File: src/rtl/counter_pkg.sv
// Shared helpers for counter and timebase blocks.
// Width derivation used by every counter instance.
package counter_pkg;

    // Bits needed to hold values 0..n-1 (at least one bit).
    function automatic int calc_width(input int n);
        return (n > 1) ? $clog2(n) : 1;
    endfunction

endpackage

File: src/rtl/modulo_n_counter.sv
// Modulo-N up-counter with terminal-count strobe.
// tc of one stage drives en of the next in cascaded chains.
module modulo_n_counter
    import counter_pkg::*;
#(
    parameter  int N     = 10,
    localparam int WIDTH = calc_width(N)
) (
    input  logic             clk,
    input  logic             rst,
    input  logic             en,
    output logic [WIDTH-1:0] count,
    output logic             tc
);

    // Reject a modulus with no states at elaboration.
    if (N < 1) begin : g_bad_n
        $error("modulo_n_counter: N must be >= 1");
    end

    // Terminal value held one bit wider so N = 2^WIDTH cannot overflow.
    localparam logic [WIDTH:0] LAST = (WIDTH + 1)'(N - 1);

    logic [WIDTH-1:0] r_count;
    logic [WIDTH:0]   w_count_ext;
    logic             w_at_last;
    logic             w_wrap;

    assign w_count_ext = {1'b0, r_count};
    assign w_at_last   = (w_count_ext == LAST);
    // Unreachable states above N-1 also wrap, so the counter self-recovers.
    assign w_wrap      = (w_count_ext >= LAST);

    // Count register: reset wins, then wrap-or-increment while enabled.
    always_ff @(posedge clk) begin
        if (rst) begin
            r_count <= '0;
        end else if (en) begin
            if (w_wrap) begin
                r_count <= '0;
            end else begin
                r_count <= r_count + 1'b1;
            end
        end
    end

    assign count = r_count;
    assign tc    = !rst && en && w_at_last;

endmodule

File: config.mk
export PLATFORM = ihp-sg13g2
export DESIGN_NAME = modulo_n_counter
export DESIGN_NICKNAME = d
export VERILOG_FILES = /design/src/rtl/counter_pkg.sv /design/src/rtl/modulo_n_counter.sv
export SDC_FILE = /design/constraint.sdc
export NUM_CORES = 1
export LEC_CHECK = 0
export ABC_AREA = 1
export BUFFER_PORTS_ARGS = -buffer_cell sg13g2_buf_2
export CORE_AREA = 25 25 88 91
export CTS_BUF_LIST = sg13g2_buf_16
export DETAILED_ROUTE_END_ITERATION = 7
export DIE_AREA = 0 0 113 116
export SYNTH_ARGS = -nofsm -noshare
export SYNTH_HDL_FRONTEND = slang
export SYNTH_SLANG_ARGS = --single-unit
File: constraint.sdc
create_clock -name clk -period 1.2 [get_ports clk]
set_input_delay 0.06 -clock clk [delete_from_list [all_inputs] [get_ports clk]]
set_output_delay 0.06 -clock clk [all_outputs]
set_load 0.02 [all_outputs]
**After elaboration in Yosys (flattened, before gate mapping)**

Index checks and enable logic that the tools add are counted.

- Flip-flop bits (word level): 4
- Latch bits: 0
- RAM bits: 0
- Memory bits (read-only): 0
- Output and inout bits: 5
- Memories kept: 0

- Multiply operators: 0
- Bitwise logic cells: 0
- Muxes and demuxes: 1
- Order comparisons: 1
- Shifts and indexed selects: 0
- Reductions and logical operators: 3
- Divide/modulo/power cells: 0
- $add $sub $neg: 1
- Eq/ne operators: 1

Operators by type and width:

| cell | count |
|---|---|
| $add A4 B1 Y4 const B | 1 |
| $eq A4 B4 Y1 const B | 1 |
| $ge A4 B4 Y1 const B | 1 |
| $mux W4 | 1 |
| $logic_and A1 B1 Y1 | 2 |
| $logic_not A1 Y1 | 1 |

**Logic depth before layout (Yosys ltp)**

Gate-level depths: netlist of the first run.

- Depth in word-level cells: 3
- Gate-level depth with buffers: 5
- Mapped depth without buffers: 5

**Least setup slack after synthesis of the first run**

OpenSTA, ideal clock, no wires.

- Path kind: reg-to-reg
- From: register r_count[1], in the netlist count[1]
- To: register r_count[3], in the netlist count[3]
- Path buffers: 0
- Required time: 1.082 ns
- Arrival time: 0.540 ns
- Path slack: 0.542 ns
- Cell stages (with the launch flop): 5
- Period minus slack after synthesis: 0.658 ns
- Cells stage by stage: dfrbpq_1 > nand3_1 > nand2_2 > nand3_1 > nand2_1

- Cells in the longest elaborated chain, start to end: 2
- Elaborated cells on any way between the ends: 3

Ends and longest elaborated chain:

| what | line | source |
|---|---|---|
| start: declaration | modulo_n_counter.sv:24 | `logic [WIDTH-1:0] r_count;` |
| start signal: assignment | modulo_n_counter.sv:42 | `r_count <= r_count + 1'b1;` |
| $add A4 B1 Y4 or $ge A4 B4 Y1 (tied branches) | modulo_n_counter.sv:42, modulo_n_counter.sv:32 |  |
| $mux W4 * | modulo_n_counter.sv:39 | `if (w_wrap) begin` |

Every way passes the cells marked *; elsewhere a longest branch is shown, timed or not.
A chain may end at the register's enable or synchronous reset.

**Worst setup path in the final report of the first run**

- From: register r_count[1], in the netlist count[1]
- To: output port tc

- Cells in the longest elaborated chain, start to end: 2

Ends and longest elaborated chain:

| what | line | source |
|---|---|---|
| $eq A4 B4 Y1 | modulo_n_counter.sv:30 | `assign w_at_last = (w_count_ext == LAST);` |
| $logic_and A1 B1 Y1 | modulo_n_counter.sv:48 | `assign tc = !rst && en && w_at_last;` |
| end: declaration | modulo_n_counter.sv:13 | `output logic tc` |

Every way passes these cells.

==> qor.csv, run 1 <==
stage,metric,value,unit
power,combinational share of power,3.5,%
power,Flop pwr share,29.8,%
timing,Tmin final,687,ps
clocking,Worst-Skew Late Latency,110,ps
logic_synthesis,top_reg_cell synth,dfrbpq_1,
timing,Setup-failing EPs final,0,
die,total die area,0.0131,sq mm
route,Max Used Layer,Metal4,
timing,Least-Margin Pin Slew,120,ps
final_layout,ANT cells,0,
route,drc violations,0,
die,TAP cells,0,
power,VDD IR max,4650,uV
route,DR WL Metal4,13,um
logic_synthesis,Yosys cell types,13,
route,drt total wl,868,um
placement,Final GP Congestion,0.466,
final_layout,layout cell share with drive strength beyond 1,28.3,%
route,wire per inst,18.9,um
logic_synthesis,commonest cells in the synthesized netlist,"nand2_1, nor2_1, dfrbpq_1, nand3_1, inv_1",
route,"antenna viol nets, final",0,
logic_synthesis,"top cells by area, synth","dfrbpq_1, nand2_1, nor2_1, nand3_1, inv_1",
timing,RSZ-0062 raised after global routing,false,
timing,fmax,1.46,GHz
timing,final worst slack,513,ps
power,Lkg Pwr,214,nW
die,DIE WIDTH,113,um
timing,max-fanout violation count,0,
clocking,CTS tree,done,
clocking,clk sink count,4,
clocking,"Setup Fix Bufs, Post-CTS",0,
power,pwr dens,994,mW/mm^2
logic_synthesis,Netlist Area Pre-Place,423,sq um
power,Pint,557,uW
logic_synthesis,"FF+latch count, synth",4,
route,wl on Metal2,421,um
final_layout,Syn-to-layout area delta,52.4,%
power,clock power share,66.7,%
global_routing,first-pass GRT wire length,1.26,mm
global_routing,Global Route Usage Sum,1.10,%
run,# Max-Cap Violations,0,
global_routing,antenna violations before repair,0,
worst_setup_path,Crit Path Class,reg -> out,
run_status,status,completed,
die,row cnt,17,
die,area of the core,0.00401,sq mm
logic_synthesis,Syn Inst Count,33,
logic_synthesis,top-area cell type share of the netlist area,46.4,%
die,Die Y,116,um
die,Initial Util,10.5,%
route,Via density,4.57,
clocking,hold_buf cts,0,
timing,period utilisation layout,57.3,%
placement,I/O Buffers,7,
clocking,Max clock buf depth,2,
logic_synthesis,most common cell in the netlist,nand2_1,
logic_synthesis,register area share after synthesis,46.4,%
power,Psw,82.3,uW
worst_setup_path,Critical Path End Type,output port,
global_routing,pin count of the biggest net entering global routing,8,
die,I/O pins,8,
placement,post-place setup slack,527,ps
timing,Max Slew Vio Count,0,
clocking,clk root buf,buf_16,
logic_synthesis,yosys warns,1,
clocking,H-tree depth,1,
timing,skew final,0.142,ps
logic_synthesis,average cell area after synthesis,12.8,sq um
worst_setup_path,Worst setup SP type,register,
worst_setup_path,peak fanout along the critical path,4,
worst_setup_path,WP data required,1140,ps
worst_setup_path,crit path DAT,630,ps
global_routing,total grt overflow,0,
route,initial DRC count,51,
clocking,post_cts resized,0,
timing,Hold Fails Final Rpt,0,
min_path,Worst Hold Class,in -> reg,
timing,setup TNS,0,ps
power,Switching Fraction,12.9,%
clocking,total CTS buffers,3,
final_layout,max reg flops,4,
timing,max_slew headroom,95.2,%
placement,dpl hpwl,749,um
global_routing,vias in the first global route,191,
final_layout,Final #Nets,51,
route,DRT Pass-1 Iters,4,
route,via count,210,
route,Routed Metal3 length,433,um
logic_synthesis,"area leader, netlist",dfrbpq_1,
clocking,Worst-path clk slew,20,ps
==> power groups by stage <==
stage	logic [mW]	clock network (mW)	registers [mW]
after floorplan	0.0104	0	0.194
after global placement	0.0225	0	0.192
after detailed placement	0.0229	0	0.192
after CTS	0.0229	0.432	0.191
after global routing	0.0259	0.440	0.191
final	0.0225	0.427	0.191
==> cell type report <==
class	count	area (sq um)
sequential	4	196
multi-input combinational	24	196
inverter	4	23.6
timing repair buffer	7	63.5
fill	298	3370
tie	4	29.0
clock buffer	3	136
==> placed cells by master, fill, tap and decap left out, drive strengths merged <==
| cell | n |
|---|---|
| nor2b | 1 |
| nand3 | 4 |
| o21ai | 1 |
| inv | 4 |
| nor2 | 7 |
| nand2 | 9 |
| buf | 10 |
| dfrbpq | 4 |
| nand2b | 1 |
| a21oi | 1 |
| tiehi | 4 |
==> worst paths after layout <==
path                            startpoint        to  slack, ps  depth (start not counted)
worst max register to register    count[0]  count[2]        530                          4
worst min-delay path                   rst  count[1]        160                          4
worst max-delay path              count[1]        tc        510                          4
worst min register to register    count[0]  count[0]        350                          2
==> critical path, stage by stage, from the launching register on <==
cell      delay (ps)
dfrbpq_1         190
nor2_2            70
nand3_1           70
nor2_1            70
buf_2            110
==> through the flow <==
stage / hold WS [ps] / utilization (%) / instances / power (mW) / cell area [sq um]
2_1_floorplan: 187 / - / 36 / 0.205 / 445
3_3_place_gp: 275 / 12.7 / 43 / 0.214 / 508
3_5_place_dp: 281 / 12.7 / 43 / 0.215 / 508
4_1_cts: 157 / 16.1 / 46 / 0.646 / 644
5_1_grt: 180 / 16.1 / 46 / 0.658 / 644
6_report: 162 / 16.1 / 46 / 0.640 / 644
==> metal layers <==
metal	global-route usage, %	vias up
Metal1	-	126
Metal2	2.14	80
Metal3	2.21	4
Metal4	0	0
Metal5	0	-
==> kinds of logic after synthesis <==
logic type / Yosys count / synth area share [%]
AOI/OAI and AO/OA: 2 / 4.29
buffers and inverters: 4 / 5.58
DFF: 4 / 46.4
other: 1 / 1.72
and+or+nand+nor: 22 / 42.1
No activity file was read; power rests on OpenSTA's default activity.
==> inputs of run 2 (changes only) <==
==> constraint.sdc (replaced) <==
create_clock -name clk -period 0.8 [get_ports clk]
set_input_delay 0.04 -clock clk [delete_from_list [all_inputs] [get_ports clk]]
set_output_delay 0.04 -clock clk [all_outputs]
set_load 0.02 [all_outputs]
==> run 2 against run 1 <==
Net effect: first-iteration DRC count fell by 53%; sequential cell count did not move; hold slack got worse by 25 ps; cell area did not move; worst setup slack got worse by 390 ps; clock power rose by 51%; final cell count did not move; global-route usage barely moved; sequential power rose by 50%; critical path type unchanged; utilization did not move; clock skew barely moved.
==> qor.csv, run 2 (synthesis results as in run 1) <==
stage,metric,value,unit,change
die,TAP cells,0,,unchanged
worst_setup_path,Critical Path End Type,output port,,
die,DIE WIDTH,113,um,unchanged
worst_setup_path,crit path max-delay cell type,dfrbpq_1,,
route,via count,224,,+6.7%
route,"antenna viol nets, final",0,,unchanged
final_layout,most frequent cells in the layout,"nand2_1, buf_2, nor2_1",,
timing,RSZ-0062 raised after global routing,false,,
worst_setup_path,Max stage delay on crit path,200,ps,about the same
die,total die area,0.0131,sq mm,unchanged
power,pwr dens,1490,mW/mm^2,+50%
clocking,Max clock buf depth,2,,unchanged
worst_setup_path,Critical Path Stages,4,,unchanged
clocking,Worst-Skew Late Latency,110,ps,about the same
worst_setup_path,Crit Path Class,reg -> out,,
final_layout,Syn-to-layout area delta,52.4,%,unchanged
route,DR WL Metal4,0,um,-100%
run_status,status,completed,,
final_layout,layout cell share with drive strength beyond 1,28.3,%,unchanged
global_routing,antenna violations before repair,0,,unchanged
timing,Setup-failing EPs final,0,,unchanged
timing,skew final,0.205,ps,+0.0626 ps
clocking,CTS tree,done,,
worst_setup_path,Worst setup SP type,register,,
power,Flop pwr share,29.8,%,about the same
power,Pint,836,uW,+50%
timing,Hold Fails Final Rpt,0,,unchanged
worst_setup_path,crit-path cells,"nor2_2, nand3_1, nor2_1, buf_2",,
timing,fmax,1.48,GHz,
die,row cnt,17,,unchanged
timing,max_slew headroom,95.1,%,about the same
power,Lkg Pwr,213,nW,-0.18%
timing,period utilisation layout,84.5,%,
worst_setup_path,crit path DAT,640,ps,about the same
global_routing,Global Route Usage Sum,1.14,%,+0.047 points
route,Via density,4.87,,+6.7%
final_layout,"most common cell after layout, fill and taps aside",nand2_1,,
timing,worst hold margin,138,ps,-24.7 ps
power,VDD IR max,9800,uV,+110%
placement,Final GP Congestion,0.466,,about the same
power,Psw,126,uW,+53%
global_routing,vias in the first global route,226,,+18%
route,drt total wl,865,um,-0.35%
clocking,"Setup Fix Bufs, Post-CTS",0,,unchanged
run,# Max-Cap Violations,0,,unchanged
clocking,clk root buf,buf_16,,
power,combinational share of power,3.5,%,about the same
clocking,post_cts resized,0,,unchanged
final_layout,"Design Area, Final",644,sq um,unchanged
die,I/O pins,8,,unchanged
die,Die Y,116,um,unchanged
route,initial DRC count,24,,-53%
clocking,total CTS buffers,3,,unchanged
global_routing,first-pass GRT wire length,1.39,mm,+10%
final_layout,max reg flops,4,,unchanged
route,wl on Metal2,414,um,-1.7%
route,wire per inst,18.8,um,-0.35%
timing,setup TNS,0,ps,unchanged
power,clock power share,66.8,%,about the same
worst_setup_path,reg2reg path depth,4,,unchanged
die,Initial Util,10.5,%,unchanged
placement,I/O Buffers,7,,unchanged
route,DRT Pass-1 Iters,2,,-2
power,Switching Fraction,13.1,%,+0.22 points
final_layout,Final #Nets,51,,unchanged
clocking,Worst-path clk slew,20,ps,about the same
route,Routed Metal3 length,450,um,+3.9%
clocking,hold_buf cts,0,,unchanged
timing,Tmin final,676,ps,
worst_setup_path,Reg2Reg Setup Slack,150,ps,-380 ps
worst_setup_path,cell family with most CP delay,simple AND/OR/NAND/NOR gates,,
placement,placed cell areas,508,sq um,unchanged
final_layout,ANT cells,0,,unchanged
worst_setup_path,WP data required,760,ps,-380 ps
die,area of the core,0.00401,sq mm,unchanged
global_routing,total grt overflow,0,,unchanged
worst_setup_path,peak fanout along the critical path,4,,unchanged
min_path,hold path depth,4,,unchanged
clocking,H-tree depth,1,,unchanged
timing,Least-Margin Pin Slew,122,ps,+1.83 ps
worst_setup_path,CP Buf/Inv Count,1,,unchanged
timing,max-fanout violation count,0,,unchanged
timing,Max Slew Vio Count,0,,unchanged
clocking,clk sink count,4,,unchanged
global_routing,pin count of the biggest net entering global routing,8,,unchanged
route,Max Used Layer,Metal3,,
route,drc violations,0,,unchanged
min_path,Worst Hold Class,in -> reg,,
[run 2: worst min-delay path, stage by stage]
cell and delay (ps):
buf_2 60, inv_2 50, nand2_1 40, nor2_1 30
[run 2: layout make-up]
class / count / area, sq um
flip-flops and latches: 4 / 196
clock buffers: 3 / 136
repair buffers: 7 / 63.5
tie cells: 4 / 29.0
inverters: 4 / 23.6
fillers: 299 / 3370
multi-input cells: 24 / 196
[run 2: per-stage QoR]
| stage | util, % | setup slack [ps] | total power [mW] | std cells |
|---|---|---|---|---|
| finish | 16.1 | 124 | 0.962 | 46 |
| global route | 16.1 | 36.6 | 0.991 | 46 |
| CTS | 16.1 | 106 | 0.973 | 46 |
| detailed placement | 12.7 | 144 | 0.322 | 43 |
| global placement | 12.7 | 156 | 0.321 | 43 |
| floorplan | - | 142 | 0.307 | 36 |
[run 2: layer usage]
| metal | GRT usage, % | vias to the layer above |
|---|---|---|
| Metal1 | - | 127 |
| Metal2 | 2.18 | 97 |
| Metal3 | 2.35 | 0 |
| Metal4 | 0 | 0 |
| Metal5 | 0 | - |
[run 2: path summary, 6_finish.rpt]
check / from / to
worst max-delay path: count[1] / tc
worst min-delay path: rst / count[0]
worst max register to register: count[0] / count[3]
worst min register to register: count[0] / count[0]
[run 2: power groups by stage]
stage | sequential (mW) | combinational (mW) | clock (mW)
6_report | 0.286 | 0.0332 | 0.643
5_1_grt | 0.288 | 0.0387 | 0.664
4_1_cts | 0.287 | 0.0342 | 0.652
3_5_place_dp | 0.288 | 0.0340 | 0
3_3_place_gp | 0.288 | 0.0336 | 0
2_1_floorplan | 0.291 | 0.0156 | 0
==> inputs of run 3 (changes only) <==
--- a/config.mk
+++ b/config.mk
@@ -5,7 +5,7 @@
 export SDC_FILE = /design/constraint.sdc
 export NUM_CORES = 1
 export LEC_CHECK = 0
-export ABC_AREA = 1
+export ABC_AREA = 0
 export BUFFER_PORTS_ARGS = -buffer_cell sg13g2_buf_2
 export CORE_AREA = 25 25 88 91
 export CTS_BUF_LIST = sg13g2_buf_16
==> run 3 against run 2 <==
Net effect: worst setup slack got worse by 72 ps; total power rose by 3.0%; die area did not move; sequential power increased by 2%; via count grew 6.7%; clock-buffer cell count did not move; fmax is 9.6% lower; first-iteration DRC count rose by 50%; critical endpoint unchanged; highest routed layer is now Metal4.
==> qor.csv, run 3 <==
stage,metric,value,unit,change
placement,I/O Buffers,7,,unchanged
power,pwr dens,1490,mW/mm^2,-0.12%
logic_synthesis,mux contribution to synthesized area,0,%,unchanged
logic_synthesis,yosys warns,1,,unchanged
logic_synthesis,top_reg_cell synth,dfrbpq_1,,
clocking,Worst-path clk slew,20,ps,about the same
route,drc violations,0,,unchanged
worst_setup_path,peak fanout along the critical path,6,,+2
worst_setup_path,crit path DAT,710,ps,+70 ps
route,"antenna viol nets, final",0,,unchanged
logic_synthesis,register area share after synthesis,47.0,%,+0.60 points
timing,fmax,1.34,GHz,-9.6%
route,initial DRC count,36,,+50%
worst_setup_path,WP data required,760,ps,about the same
final_layout,most frequent cells in the layout,"buf_2, a21oi_1, tiehi",,
global_routing,first-pass GRT wire length,1.52,mm,+9.4%
clocking,clk sink count,4,,unchanged
die,area of the core,0.00401,sq mm,unchanged
worst_setup_path,Crit Path Class,reg -> out,,
timing,RSZ-0062 raised after global routing,false,,
global_routing,total grt overflow,0,,unchanged
logic_synthesis,"FF+latch count, synth",4,,unchanged
clocking,CTS tree,done,,
route,DRT Pass-1 Iters,4,,+2
global_routing,Global Route Usage Sum,1.28,%,+0.13 points
final_layout,post-layout util,16.6,%,+0.50 points
route,wire per inst,24.1,um,+28%
logic_synthesis,commonest cells in the synthesized netlist,"a21oi_1, dfrbpq_1, inv_1, nand4_1, o21ai_1",,
die,total die area,0.0131,sq mm,unchanged
final_layout,Fill cells,299,,unchanged
timing,Least-Margin Pin Slew,133,ps,+10.4 ps
die,I/O pins,8,,unchanged
timing,Setup-failing EPs final,0,,unchanged
placement,dpl hpwl,862,um,
route,via count,239,,+6.7%
run_status,status,completed,,
final_layout,Syn-to-layout area delta,59.1,%,
logic_synthesis,Yosys cell types,12,,-1
final_layout,ANT cells,0,,unchanged
clocking,H-tree depth,1,,unchanged
logic_synthesis,Netlist Area Pre-Place,417,sq um,-1.3%
logic_synthesis,simple-gate share of the synthesized area,27.0,%,-15 points
timing,setup TNS,0,ps,unchanged
logic_synthesis,largest family of logic cells by synthesized area,simple AND/OR/NAND/NOR gates,,
timing,Hold Fails Final Rpt,0,,unchanged
logic_synthesis,average cell area after synthesis,14.9,sq um,+16%
final_layout,Final #Nets,48,,-5.9%
route,drt total wl,1.04,mm,+20%
global_routing,vias in the first global route,216,,-4.4%
placement,Final GP Congestion,0.456,,-2.0%
final_layout,Multi-input gate area,205,sq um,+4.6%
final_layout,max reg flops,4,,unchanged
timing,Max Slew Vio Count,0,,unchanged
clocking,"Setup Fix Bufs, Post-CTS",0,,unchanged
die,Initial Util,10.4,%,-0.14 points
die,Die Y,116,um,unchanged
logic_synthesis,top-area cell type share of the netlist area,47.0,%,+0.60 points
final_layout,"most common cell after layout, fill and taps aside",buf_2,,
global_routing,antenna violations before repair,0,,unchanged
logic_synthesis,"top cells by area, synth","dfrbpq_1, a21oi_1, nand4_1, o21ai_1, nand3b_1",,
die,DIE WIDTH,113,um,unchanged
power,VDD IR max,5460,uV,-44%
global_routing,pin count of the biggest net entering global routing,8,,unchanged
clocking,Worst-Skew Late Latency,120,ps,about the same
logic_synthesis,post-synthesis compound-gate area fraction,20.4,%,+16 points
logic_synthesis,Syn Inst Count,28,,-15%
die,row cnt,17,,unchanged
min_path,Worst Hold Class,in -> reg,,
placement,Placed Cells,40,,-7.0%
timing,skew final,0.142,ps,-0.0625 ps
route,Via density,5.56,,+14%
run,# Max-Cap Violations,0,,unchanged
clocking,hold_buf cts,0,,unchanged
clocking,Max clock buf depth,2,,unchanged
timing,period utilisation layout,93.4,%,+9.0 points
clocking,post_cts resized,1,,+1
final_layout,Seq. cell area,200,sq um,+1.9%
worst_setup_path,Worst setup SP type,register,,
die,TAP cells,0,,unchanged
clocking,clk root buf,buf_16,,
logic_synthesis,xor/xnor share of the synthesized area,0,%,unchanged
timing,max_slew headroom,94.7,%,-0.41 points
logic_synthesis,"area leader, netlist",dfrbpq_1,,
final_layout,layout cell share with drive strength beyond 1,32.6,%,+4.3 points
worst_setup_path,Critical Path End Type,output port,,
timing,max-fanout violation count,0,,unchanged
final_layout,final non-filler cell total,43,,-6.5%
power,Lkg Pwr,212,nW,-0.53%
clocking,total CTS buffers,3,,unchanged
logic_synthesis,most common cell in the netlist,a21oi_1,,
timing,Tmin final,747,ps,+71.8 ps
run 3: changes by cell type after synthesis, moves of 3 or more:
cell / delta
a21oi_1: +4
nand2_1: -6
nand3_1: -4
nand4_1: +3
nor2_1: -6
run 3: cells by family after synthesis:
kind of cell           Yosys count
and+or+nand+nor                 11
buffers and inverters            3
AOI/OAI and AO/OA                9
other                            1
DFF                              4
run 3: stage by stage:
step | cell area, sq um | hold WS [ps] | worst slack (ps) | power [mW]
2_1_floorplan | 439 | 92.7 | 59.5 | 0.319
3_3_place_gp | 517 | 198 | 110 | 0.339
3_5_place_dp | 517 | 205 | 80.4 | 0.342
4_1_cts | 655 | 80.2 | 16.7 | 0.996
5_1_grt | 664 | 91.1 | 10.0 | 1.02
6_report | 664 | 81.7 | 52.6 | 0.991
run 3: final timing paths:
check,startpoint,endpoint,slack [ps],depth (start not counted)
setup / recovery,count[0],tc,50,3
hold / removal,rst,count[1],80,2
setup reg to reg,count[0],count[3],110,3
hold reg to reg,count[3],count[3],370,2
run 3: power breakdown:
part,internal [mW],switching (mW)
clock network,0.543,0.106
registers,0.284,0.00771
logic,0.0225,0.0279
run 3: per-layer routing:
metal	track usage (%)	share of wire (%)	vias to the layer above	wire length, um
Metal5	0	0	-	0
Metal4	0	4.1	0	42
Metal3	1.60	27	10	283
Metal2	3.73	69	97	710
Metal1	-	-	132	-
run 3: cell type report:
class                      count  area share (%)
multi-input combinational     20            30.9
timing repair buffer           9            11.7
clock buffer                   3            20.5
inverter                       3            2.46
sequential                     4            30.1
tie                            4            4.37
run 3: critical path: stages (launching register included):
cell and delay (ps):
dfrbpq_1 220, nand4_1 150, nor3_2 100, buf_2 120
